`config.mk`:
```
export PLATFORM = asap7
export DESIGN_NAME = inst_sequencer_flat
export DESIGN_NICKNAME = d
export VERILOG_FILES = /design/src/rtl/inst_sequencer_pkg.sv /design/src/rtl/inst_sequencer_if.sv /design/src/rtl/inst_sequencer_pc_unit.sv /design/src/rtl/inst_sequencer.sv /design/src/flat_wrapper.sv
export SDC_FILE = /design/constraint.sdc
export NUM_CORES = 1
export LEC_CHECK = 0
export ABC_AREA = 1
export BUFFER_PORTS_ARGS = -buffer_cell BUFx2_ASAP7_75t_R
export CORE_MARGIN = 3
export CORE_UTILIZATION = 35
export CORNER = TC
export CTS_CLUSTER_DIAMETER = 50
export CTS_CLUSTER_SIZE = 28
export DETAILED_ROUTE_END_ITERATION = 8
export GPL_TIMING_DRIVEN = 0
export HOLD_SLACK_MARGIN = 15.0
export SLEW_MARGIN = 20
export SYNTH_ARGS = -nofsm -noshare
export SYNTH_HDL_FRONTEND = slang
export SYNTH_SLANG_ARGS = --single-unit
export TNS_END_PERCENT = 20
```
`constraint.sdc`:
```
# times in ps, capacitances in fF
create_clock -name clk -period 530 [get_ports clk]
set_input_delay 26.5 -clock clk [delete_from_list [all_inputs] [get_ports clk]]
set_output_delay 26.5 -clock clk [all_outputs]
set_load 0.5 [all_outputs]
```
`src/rtl/inst_sequencer_pkg.sv`:
```
// Shared types and constants for the instruction sequencer.
package inst_sequencer_pkg;

   // 2'd3 is not a legal state; the FSM steers it back to FETCH.
   typedef enum logic [1:0] {
      ST_FETCH   = 2'd0,
      ST_EXEC0   = 2'd1,
      ST_EXEC1   = 2'd2,
      ST_ILLEGAL = 2'd3
   } state_e;

   // Opcode 8'h00 decodes to no register, memory or carry write.
   localparam logic [7:0] BUBBLE = 8'h00;

   // Bit 7 marks the memory/jump ops that need a second exec cycle.
   function automatic logic is_two_cycle(input logic [7:0] op);
      return op[7];
   endfunction

endpackage

```
`src/rtl/inst_sequencer_if.sv`:
```
// Instruction-memory fetch bus between the sequencer (master) and imem (slave).
interface inst_sequencer_if #(
   parameter int PC_W = 16
) ();
   logic [PC_W-1:0] imem_addr;
   logic            imem_req;
   logic [7:0]      imem_rdata;
   logic            imem_valid;

   modport master (output imem_addr, imem_req, input imem_rdata, imem_valid);
   modport slave  (input imem_addr, imem_req, output imem_rdata, imem_valid);
endinterface

```
`src/rtl/inst_sequencer_pc_unit.sv`:
```
// Program counter: load has priority over increment; otherwise hold.
module pc_unit #(
   parameter int              PC_W     = 16,
   parameter logic [PC_W-1:0] RESET_PC = '0
) (
   input  logic            clk,
   input  logic            rst_n,
   input  logic            inc_i,
   input  logic            load_i,
   input  logic [PC_W-1:0] load_val_i,
   output logic [PC_W-1:0] pc_o
);

   logic [PC_W-1:0] pc_q, pc_d;

   // Next PC; the increment wraps naturally at 2^PC_W-1.
   always_comb begin
      pc_d = pc_q;
      if (load_i)     pc_d = load_val_i;
      else if (inc_i) pc_d = pc_q + {{(PC_W-1){1'b0}}, 1'b1};
   end

   // PC register.
   always_ff @(posedge clk or negedge rst_n) begin
      if (!rst_n) pc_q <= RESET_PC;
      else        pc_q <= pc_d;
   end

   assign pc_o = pc_q;

endmodule

```
`src/rtl/inst_sequencer.sv`:
```
// Fetch/exec sequencer feeding the control decoder: FSM, IR, cycle, carry.
module inst_sequencer
   import inst_sequencer_pkg::*;
#(
   parameter int              PC_W     = 16,
   parameter logic [PC_W-1:0] RESET_PC = '0
) (
   input  logic                clk,
   input  logic                rst_n,
   inst_sequencer_if.master    imem,
   input  logic                stall_i,
   input  logic                j_i,
   input  logic [PC_W-1:0]     jump_target_i,
   input  logic                wc_i,
   input  logic                alu_carry_i,
   output logic [7:0]          inst_o,
   output logic                cycle_o,
   output logic                carry_o,
   output logic                inst_valid_o,
   output logic [PC_W-1:0]     pc_o
);

   state_e      state_q, state_d;
   logic [7:0]  ir_q, ir_d;
   logic        cycle_q, cycle_d;
   logic        carry_q, carry_d;
   logic        pc_inc, pc_load, commit;
   logic [PC_W-1:0] pc;

   pc_unit #(.PC_W(PC_W), .RESET_PC(RESET_PC)) u_pc (
      .clk        (clk),
      .rst_n      (rst_n),
      .inc_i      (pc_inc),
      .load_i     (pc_load),
      .load_val_i (jump_target_i),
      .pc_o       (pc)
   );

   // Next-state and commit logic; stall freezes every exec-cycle side effect.
   always_comb begin
      state_d = state_q;
      ir_d    = ir_q;
      cycle_d = cycle_q;
      carry_d = carry_q;
      pc_inc  = 1'b0;
      pc_load = 1'b0;
      commit  = 1'b0;
      case (state_q)
         ST_FETCH: begin
            if (imem.imem_valid) begin
               ir_d    = imem.imem_rdata;
               pc_inc  = 1'b1;
               state_d = ST_EXEC0;
            end
         end
         ST_EXEC0: begin
            if (!stall_i) begin
               if (is_two_cycle(ir_q)) begin
                  cycle_d = 1'b1;
                  state_d = ST_EXEC1;
               end else begin
                  commit  = 1'b1;
                  state_d = ST_FETCH;
               end
            end
         end
         ST_EXEC1: begin
            if (!stall_i) begin
               commit  = 1'b1;
               cycle_d = 1'b0;
               pc_load = j_i;
               state_d = ST_FETCH;
            end
         end
         default: begin
            cycle_d = 1'b0;
            state_d = ST_FETCH;
         end
      endcase
      if (commit && wc_i) carry_d = alu_carry_i;
   end

   // State, IR, cycle and carry registers.
   always_ff @(posedge clk or negedge rst_n) begin
      if (!rst_n) begin
         state_q <= ST_FETCH;
         ir_q    <= BUBBLE;
         cycle_q <= 1'b0;
         carry_q <= 1'b0;
      end else begin
         state_q <= state_d;
         ir_q    <= ir_d;
         cycle_q <= cycle_d;
         carry_q <= carry_d;
      end
   end

   assign inst_valid_o   = (state_q == ST_EXEC0) || (state_q == ST_EXEC1);
   assign inst_o         = inst_valid_o ? ir_q : BUBBLE;
   assign cycle_o        = cycle_q;
   assign carry_o        = carry_q;
   assign pc_o           = pc;
   assign imem.imem_req  = (state_q == ST_FETCH);
   assign imem.imem_addr = pc;

endmodule

```
`src/flat_wrapper.sv`:
```
// flat-port wrapper written by rule: the top's interface ports become plain ports
module inst_sequencer_flat import inst_sequencer_pkg::*;
#(
   parameter int              PC_W     = 16,
   parameter logic [PC_W-1:0] RESET_PC = '0
)
  (clk, rst_n, stall_i, j_i, jump_target_i, wc_i, alu_carry_i, inst_o, cycle_o, carry_o, inst_valid_o, pc_o, imem_imem_addr, imem_imem_req, imem_imem_rdata, imem_imem_valid);
  inst_sequencer_if #(.PC_W(PC_W)) imem_i ();
  input  logic clk;
  input  logic rst_n;
  input  logic stall_i;
  input  logic j_i;
  input  logic [PC_W-1:0] jump_target_i;
  input  logic wc_i;
  input  logic alu_carry_i;
  output logic [7:0] inst_o;
  output logic cycle_o;
  output logic carry_o;
  output logic inst_valid_o;
  output logic [PC_W-1:0] pc_o;
  output wire logic [$bits(imem_i.imem_addr)-1:0] imem_imem_addr;
  output wire logic [$bits(imem_i.imem_req)-1:0] imem_imem_req;
  input wire logic [$bits(imem_i.imem_rdata)-1:0] imem_imem_rdata;
  input wire logic [$bits(imem_i.imem_valid)-1:0] imem_imem_valid;
  assign imem_imem_addr = imem_i.imem_addr;
  assign imem_imem_req = imem_i.imem_req;
  assign imem_i.imem_rdata = imem_imem_rdata;
  assign imem_i.imem_valid = imem_imem_valid;
  inst_sequencer #(.PC_W(PC_W), .RESET_PC(RESET_PC)) u_core (.clk(clk), .rst_n(rst_n), .imem(imem_i), .stall_i(stall_i), .j_i(j_i), .jump_target_i(jump_target_i), .wc_i(wc_i), .alu_carry_i(alu_carry_i), .inst_o(inst_o), .cycle_o(cycle_o), .carry_o(carry_o), .inst_valid_o(inst_valid_o), .pc_o(pc_o));
endmodule
```
==> qor_table.md, run 1 <==
| Group | Parameter | Value |
|:---|:---|:---|
| worst setup path | Worst path max stage delay | 81 ps |
| final layout | Post-route core utilization | 52.5% |
| floorplanning | Die outline area | 236 um^2 |
| final layout | Final std cell area, no fill | 43.4 um^2 |
| power and ir drop | Total leakage power | 33.3 nW |
| floorplanning | Die Span Y | 15.4 um |
| routing | First drt pass iteration count | 4 |
| worst setup path | Setup slack of the most critical reg-to-reg path | 278 ps |
| clock tree | Clock tree from TritonCTS | built |
| placed design | # port buffers | 74 |
| clock tree | CTS sink cnt | 28 |
| status | Run status | finished clean |
| synthesis | Number of register bits inferred by synthesis | 28 |
| worst setup path | Cells traversed along the worst timing path | INVx2, NOR2x1, OR2x2, BUFx3, AND2x2, BUFx2 |
| floorplanning | FP Rows | 33 |
| routing | DRT antenna net count | 0 |
| routing | Wire length reported by the detailed router | 856 um |
| synthesis | Fraction of post-synthesis cell area in the top cell type by area | 34.6% |
| grt | GRT Total Usage | 4.41% |
| final layout | Net count reported at finish | 439 |
| timing | Max Slew Vio Count | 0 |
| placed design | Placer's final routability congestion estimate | 0.521 |
| routing | Detailed-route wire length per cell | 1.81 um |
| floorplanning | Core Area | 82.8 um^2 |
| worst setup path | Endpoint of the worst register-to-register path | u_core.u_pc.pc_o[8]$_DFFE_PN0P_ |
| clock tree | Clock latency at the later pin of the worst-skew pair | 54 ps |
| synthesis | Dominant cell type by area after synthesis | DFFASRHQNx1 |
| worst setup path | Slowest stage cell, crit path | DFFASRHQNx1 |
| synthesis | Count of unique library cells instantiated by Yosys | 31 |
| grt | Via count of the first global-routing pass | 2549 |
| timing | Max frequency | 3330 MHz |
| final layout | Fill count | 508 |
| worst setup path | Kind of capture point of the worst setup path | primary output |
| routing | # DRC | 0 |
| synthesis | Number of warnings reported in the yosys synthesis log | 1 |
| worst setup path | CP Class | register to primary output |
| floorplanning | I/O Pins | 75 |
| placed design | Standard cell area after detailed placement | 39.2 um^2 |
| synthesis | Dominant cells by area after synthesis | DFFASRHQNx1 35%, OAI21x1 9.1%, NOR2x1 8.6%, NAND2x1 6.6%, AOI21x1 4.9% |
| timing | Worst relative slew slack | 59.5% |
| floorplanning | Die extent in x | 15.4 um |
| worst setup path | Maximum net fanout on the critical path | 10 |
| timing | Post-layout min period | 300 ps |
| final layout | Area Growth Syn to Fin | 41.6% |
| power and ir drop | Total power of the final layout | 436 uW |
| timing | Final Setup Violations | 0 |
| clock tree | Maximum buffer depth of the clock tree | 2 |
| timing | Post-route fraction of the period consumed by the critical path | 56.7% |
| worst setup path | Startpoint of the most critical register-to-register path | u_core.u_pc.pc_o[0]$_DFFE_PN0P_ |
| routing | Via total after detailed routing | 2587 |
| grt | Maximum number of pins on one net before global-route repair | 29 |
| floorplanning | Effective utilization at floorplan | 37.1% |
| timing | Transition time at the pin with the least slew margin | 130 ps |
| routing | Initial DRC Count | 51 |
| worst setup path | Worst Setup Start Kind | register |
| grt | GR Overflow Total | 0 |
| timing | Setup repair after global routing missed its margin | no |
| synthesis | Synthesized instance count | 249 |
| timing | Post-route clock skew | 6.87 ps |
| worst setup path | CP Data Arrival Time | 274 ps |
| clock tree | CTS root buffer | BUFx2 |
| worst hold path | Hold/Removal Path Class | input port to async pin |
| final layout | Fraction of layout instances using a drive strength above 1 | 47.7% |
| clock tree | CTS resizes | 0 |
| placed design | Estimated wirelength of the detail-placed design | 687 um |
| routing | Number of vias per cell | 5.47 |
| final layout | Ant diodes | 0 |
| final layout | Leading cell type in the layout, fill and taps excluded | BUFx2 |
| synthesis | Post-synthesis sequential area ratio | 34.6% |
| grt | Wire length of the first global-routing pass | 1320 um |
| timing | Hold violation count in the final report | 0 |
| synthesis | Synthesized area per cell | 0.123 um^2 |
| final layout | Most frequent cells in the layout | 146 x BUFx2, 33 x INVx1, 30 x NOR2x1 |
| power and ir drop | Maximum VDD drop | 0.00257 V |
| run | Max cap viols | 0 |
| power and ir drop | Power Dens Cells | 10000 nW/um^2 |
| clock tree | Total clock buffers created by CTS | 3 |
| worst setup path | Required time at the endpoint of the critical path | 503 ps |
| clock tree | H-tree Lvls | 1 |
| worst setup path | Number of cell instances on the worst register-to-register path | 6 |
| synthesis | Total standard cell area after synthesis | 30.7 um^2 |
| clock tree | Clock transition time at the flip-flop clock pins of the worst setup and hold paths | 51 ps |
| timing | Post-Route Setup TNS | 0 ps |
[through the flow]
step	worst slack [ps]	instances	hold WS, ps
after detailed placement	288	416	51.4
after global placement	290	416	51.2
after floorplan	305	276	5.34
final	230	473	13.7
after global routing	216	473	15.3
after CTS	227	471	15.5
[synthesized netlist by cell type]
| cell type | count |
|---|---|
| BUFx6f | 2 |
| OR2x2 | 2 |
| AND4x1 | 1 |
| NOR2x1 | 30 |
| OAI22x1 | 1 |
| AO22x1 | 1 |
| TIEHIx1 | 1 |
| NOR3x1 | 1 |
| BUFx2 | 16 |
| BUFx3 | 5 |
| AND2x4 | 1 |
| INVx3 | 1 |
| OR3x1 | 2 |
| OR4x1 | 1 |
| AO21x2 | 2 |
| INVx2 | 4 |
| NOR2x2 | 2 |
| NAND2x2 | 3 |
| NAND2x1 | 23 |
| OA211x2 | 2 |
| AND2x2 | 17 |
| INVx1 | 33 |
| OA21x2 | 5 |
| AOI221x1 | 1 |
| BUFx12f | 1 |
| AND3x1 | 7 |
| OAI21x1 | 24 |
| AO21x1 | 14 |
| NAND3x1 | 5 |
| DFFASRHQNx1 | 28 |
| AOI21x1 | 13 |
[cell type report]
cell class | instances | area (um^2) | share of cell area [%]
multi-input combinational | 158 | 16.1 | 37.1
sequential | 28 | 10.6 | 24.4
timing repair buffer | 127 | 9.26 | 21.3
buffer | 24 | 2.16 | 4.97
tap | 66 | 1.92 | 4.43
inverter | 38 | 1.75 | 4.03
tie | 28 | 1.22 | 2.82
clock buffer | 4 | 0.394 | 0.907
[timing repair]
| item | 4_1_cts | 5_1_grt |
|---|---|---|
| hold endpoints to repair | 56 | 2 |
| hold buffers | 51 | 2 |
| setup buffers | 0 | 0 |
| endpoints found under the setup margin | 0 | 0 |
[sequential cells by signal, indices dropped and copies added, names as in the netlist]
register / flops
u_core.cycle_o: 1
u_core.ir_q: 8
u_core.u_pc.pc_o: 16
u_core.state_q: 2
u_core.carry_o: 1
[power by group]
group          switching, mW  total [mW]  internal (mW)
logic                  0.129       0.268          0.138
registers             0.0354       0.136          0.101
clock network         0.0197      0.0319         0.0122
[metal layers]
metal  part of all wire (%)  wire length (um)  global-route usage (%)
M6                        0                 0                       0
M4                       15               132                    3.41
M5                      6.7                57                    1.63
M2                       34               287                    8.19
M3                       44               378                    8.40
M7                        0                 0                       0
[cell families after synthesis]
logic type      share of synthesized area [%]
compound gates                           22.7
simple gates                             29.8
flops                                    34.6
buf+inv                                  12.7
other cells                             0.143
[worst max-delay path, delay by kind of cell, from the launching register on]
| family | cells | cell delay [ps] |
|---|---|---|
| buffers and inverters | 3 | 61 |
| AND/OR/NAND/NOR | 3 | 78 |
| flip-flops | 1 | 81 |
[worst max-delay path by stage]
stage	from	end	cells past startpoint
global placement	u_core.state_q[0]$_DFFE_PN0P_	u_core.u_pc.pc_o[9]$_DFFE_PN0P_	6
finish	u_core.state_q[1]$_DFFE_PN0P_	inst_o[2]	6
global route	u_core.state_q[1]$_DFFE_PN0P_	inst_o[1]	6
floorplan	u_core.state_q[0]$_DFFE_PN0P_	u_core.u_pc.pc_o[1]$_DFFE_PN0P_	6
CTS	u_core.state_q[1]$_DFFE_PN0P_	inst_o[6]	6
detailed placement	u_core.u_pc.pc_o[0]$_DFFE_PN0P_	u_core.u_pc.pc_o[8]$_DFFE_PN0P_	6
(Power assumes the default switching activity.)
==> inputs of run 2 (changes only) <==
Clock period 530 ps to 290 ps, I/O delays scaled along.
==> run 2 against run 1 <==
First-iteration DRC count decreased by 63%. Critical path depth fell by 2. Cell count up 6.1%. Worst hold slack gained 4.0 ps. Design area rose by 5.0%. Critical path type unchanged. Largest cell class unchanged.
==> qor_table.md, run 2 (synthesis gave the netlist of run 1 again) <==
| Group | Parameter | Value | Change |
|:---|:---|:---|:---|
| placed design | # port buffers | 74 | unchanged |
| worst setup path | Startpoint of the most critical register-to-register path | u_core.state_q[0]$_DFFE_PN0P_ |  |
| floorplanning | I/O Pins | 75 | unchanged |
| power and ir drop | Maximum VDD drop | 0.00469 V | +83% |
| timing | Hold violation count in the final report | 0 | unchanged |
| final layout | Area Growth Syn to Fin | 48.7% |  |
| worst setup path | Worst Setup Start Kind | register |  |
| grt | Maximum number of pins on one net before global-route repair | 29 | unchanged |
| grt | GR Overflow Total | 0 | unchanged |
| worst setup path | Endpoint of the worst register-to-register path | u_core.u_pc.pc_o[10]$_DFFE_PN0P_ |  |
| timing | Post-layout min period | 277 ps |  |
| worst setup path | Required time at the endpoint of the critical path | 276 ps | -228 ps |
| power and ir drop | Power Dens Cells | 18400 nW/um^2 | +83% |
| floorplanning | Die Span Y | 15.4 um | unchanged |
| floorplanning | FP Rows | 33 | unchanged |
| routing | # DRC | 0 | unchanged |
| status | Run status | finished clean |  |
| clock tree | Maximum buffer depth of the clock tree | 2 | unchanged |
| floorplanning | Effective utilization at floorplan | 37.1% | unchanged |
| final layout | Leading cell type in the layout, fill and taps excluded | BUFx2 |  |
| routing | Detailed-route wire length per cell | 1.72 um | -4.8% |
| floorplanning | Die outline area | 236 um^2 | unchanged |
| placed design | Estimated wirelength of the detail-placed design | 687 um | unchanged |
| routing | DRT antenna net count | 0 | unchanged |
| clock tree | H-tree Lvls | 1 | unchanged |
| run | Max cap viols | 0 | unchanged |
| final layout | Fill count | 513 | +0.98% |
| final layout | Final std cell area, no fill | 45.6 um^2 | +5.0% |
| timing | Worst relative slew slack | 58.7% | -0.81 points |
| timing | Worst Hold Slack | 17.8 ps | +4.04 ps |
| timing | Transition time at the pin with the least slew margin | 132 ps | +2.61 ps |
| routing | Via total after detailed routing | 2661 | +2.9% |
| final layout | Flip-flop count of the largest register after layout | 16 | unchanged |
| clock tree | Clock latency at the later pin of the worst-skew pair | 54 ps | about the same |
| worst setup path | CP Class | register to primary output |  |
| timing | Max frequency | 3600 MHz |  |
| final layout | Most frequent cells in the layout | 175 x BUFx2, 33 x INVx1, 29 x NOR2x1 |  |
| final layout | Fraction of layout instances using a drive strength above 1 | 51.4% | +3.7 points |
| worst hold path | Hold/Removal Path Class | input port to async pin |  |
| timing | Setup WS post-layout | 12.6 ps | -217 ps |
| clock tree | Clock tree from TritonCTS | built |  |
| worst setup path | Cells traversed along the worst timing path | AND2x4, OR2x2, AND2x2, BUFx2 |  |
| worst setup path | Worst path max stage delay | 89 ps | +8 ps |
| clock tree | Total clock buffers created by CTS | 3 | unchanged |
| final layout | Non-filler instance count after layout | 502 | +6.1% |
| worst setup path | Crit path max-delay family | simple AND/OR/NAND/NOR gates |  |
| timing | Post-Route Setup TNS | 0 ps | unchanged |
| grt | GRT Total Usage | 4.51% | +0.10 points |
| placed design | Worst Setup Slack post-DPL | 48.3 ps | -240 ps |
| routing | Initial DRC Count | 19 | -63% |
| routing | Number of vias per cell | 5.30 | -3.1% |
| timing | Max Slew Vio Count | 0 | unchanged |
| clock tree | CTS root buffer | BUFx2 |  |
| floorplanning | Die extent in x | 15.4 um | unchanged |
| final layout | Net count reported at finish | 468 | +6.6% |
| power and ir drop | Total power of the final layout | 837 uW | +92% |
| worst setup path | Maximum net fanout on the critical path | 10 | unchanged |
| floorplanning | Core Area | 82.8 um^2 | unchanged |
| worst setup path | CP Data Arrival Time | 263 ps | -11 ps |
| final layout | Post-route core utilization | 55.1% | +2.6 points |
| placed design | Placer's final routability congestion estimate | 0.521 | unchanged |
| clock tree | Clock transition time at the flip-flop clock pins of the worst setup and hold paths | 51 ps | about the same |
| timing | Final Setup Violations | 0 | unchanged |
| grt | Wire length of the first global-routing pass | 1360 um | +3.2% |
| power and ir drop | Total leakage power | 35.7 nW | +7.3% |
| timing | Setup repair after global routing missed its margin | no |  |
| routing | Wire length reported by the detailed router | 865 um | +1.1% |
| routing | First drt pass iteration count | 3 | -1 |
| timing | Post-route fraction of the period consumed by the critical path | 95.7% |  |
| final layout | Ant diodes | 0 | unchanged |
| clock tree | CTS sink cnt | 28 | unchanged |
| placed design | Standard cell area after detailed placement | 39.2 um^2 | unchanged |
| worst setup path | Setup slack of the most critical reg-to-reg path | 13 ps | -265 ps |
| worst setup path | Kind of capture point of the worst setup path | primary output |  |
| timing | Post-route clock skew | 7.33 ps | +0.455 ps |
| worst setup path | Number of cell instances on the worst register-to-register path | 8 | +2 |
| worst setup path | Buf+Inv Stages, Crit Path | 1 | -2 |
| worst setup path | Slowest stage cell, crit path | DFFASRHQNx1 |  |
| placed design | Instance count after placement with tap cells included | 416 | unchanged |
| grt | Via count of the first global-routing pass | 2655 | +4.2% |
| worst setup path | Source of the critical timing path | u_core.state_q[0]$_DFFE_PN0P_ |  |
==> run 2: what timing repair did <==
item,CTS,global route
endpoints found under the hold margin,56,0
hold buffers,82,0
setup endpoints to repair,8,8
pin swaps,0,1
setup buffers,1,0
gates resized for setup,0,1
==> run 2: how the worst max path moves through the flow <==
stage | endpoint | cells past startpoint
2_1_floorplan | u_core.u_pc.pc_o[1]$_DFFE_PN0P_ | 6
3_3_place_gp | u_core.u_pc.pc_o[9]$_DFFE_PN0P_ | 6
3_5_place_dp | u_core.u_pc.pc_o[8]$_DFFE_PN0P_ | 6
4_1_cts | inst_o[6] | 5
5_1_grt | inst_o[3] | 4
6_report | inst_o[3] | 4
==> run 2: area by class of cell <==
type / instances / area, um^2 / share of cell area, %
buffer: 23 / 2.07 / 4.54
clock buffer: 4 / 0.394 / 0.863
inverter: 38 / 1.75 / 3.84
multi-input combinational: 158 / 16.2 / 35.4
sequential: 28 / 10.6 / 23.3
tap: 66 / 1.92 / 4.22
tie: 28 / 1.22 / 2.69
timing repair buffer: 157 / 11.5 / 25.1
==> run 2: report_power, final <==
| group | switching (mW) | internal [mW] |
|---|---|---|
| clock | 0.0352 | 0.0224 |
| sequential | 0.0650 | 0.185 |
| combinational | 0.246 | 0.284 |
==> run 2: per-layer routing <==
metal	up-vias	global-route usage [%]	wire length, um
M7	-	0	0
M6	0	0	0
M5	2	1.63	57
M4	42	3.39	130
M3	115	8.55	381
M2	1385	8.55	295
M1	1117	-	-
==> run 2: tightest hold or removal path, stage by stage <==
cell   delay [ps]
BUFx2          13
BUFx2          15
BUFx2          16
BUFx2          57
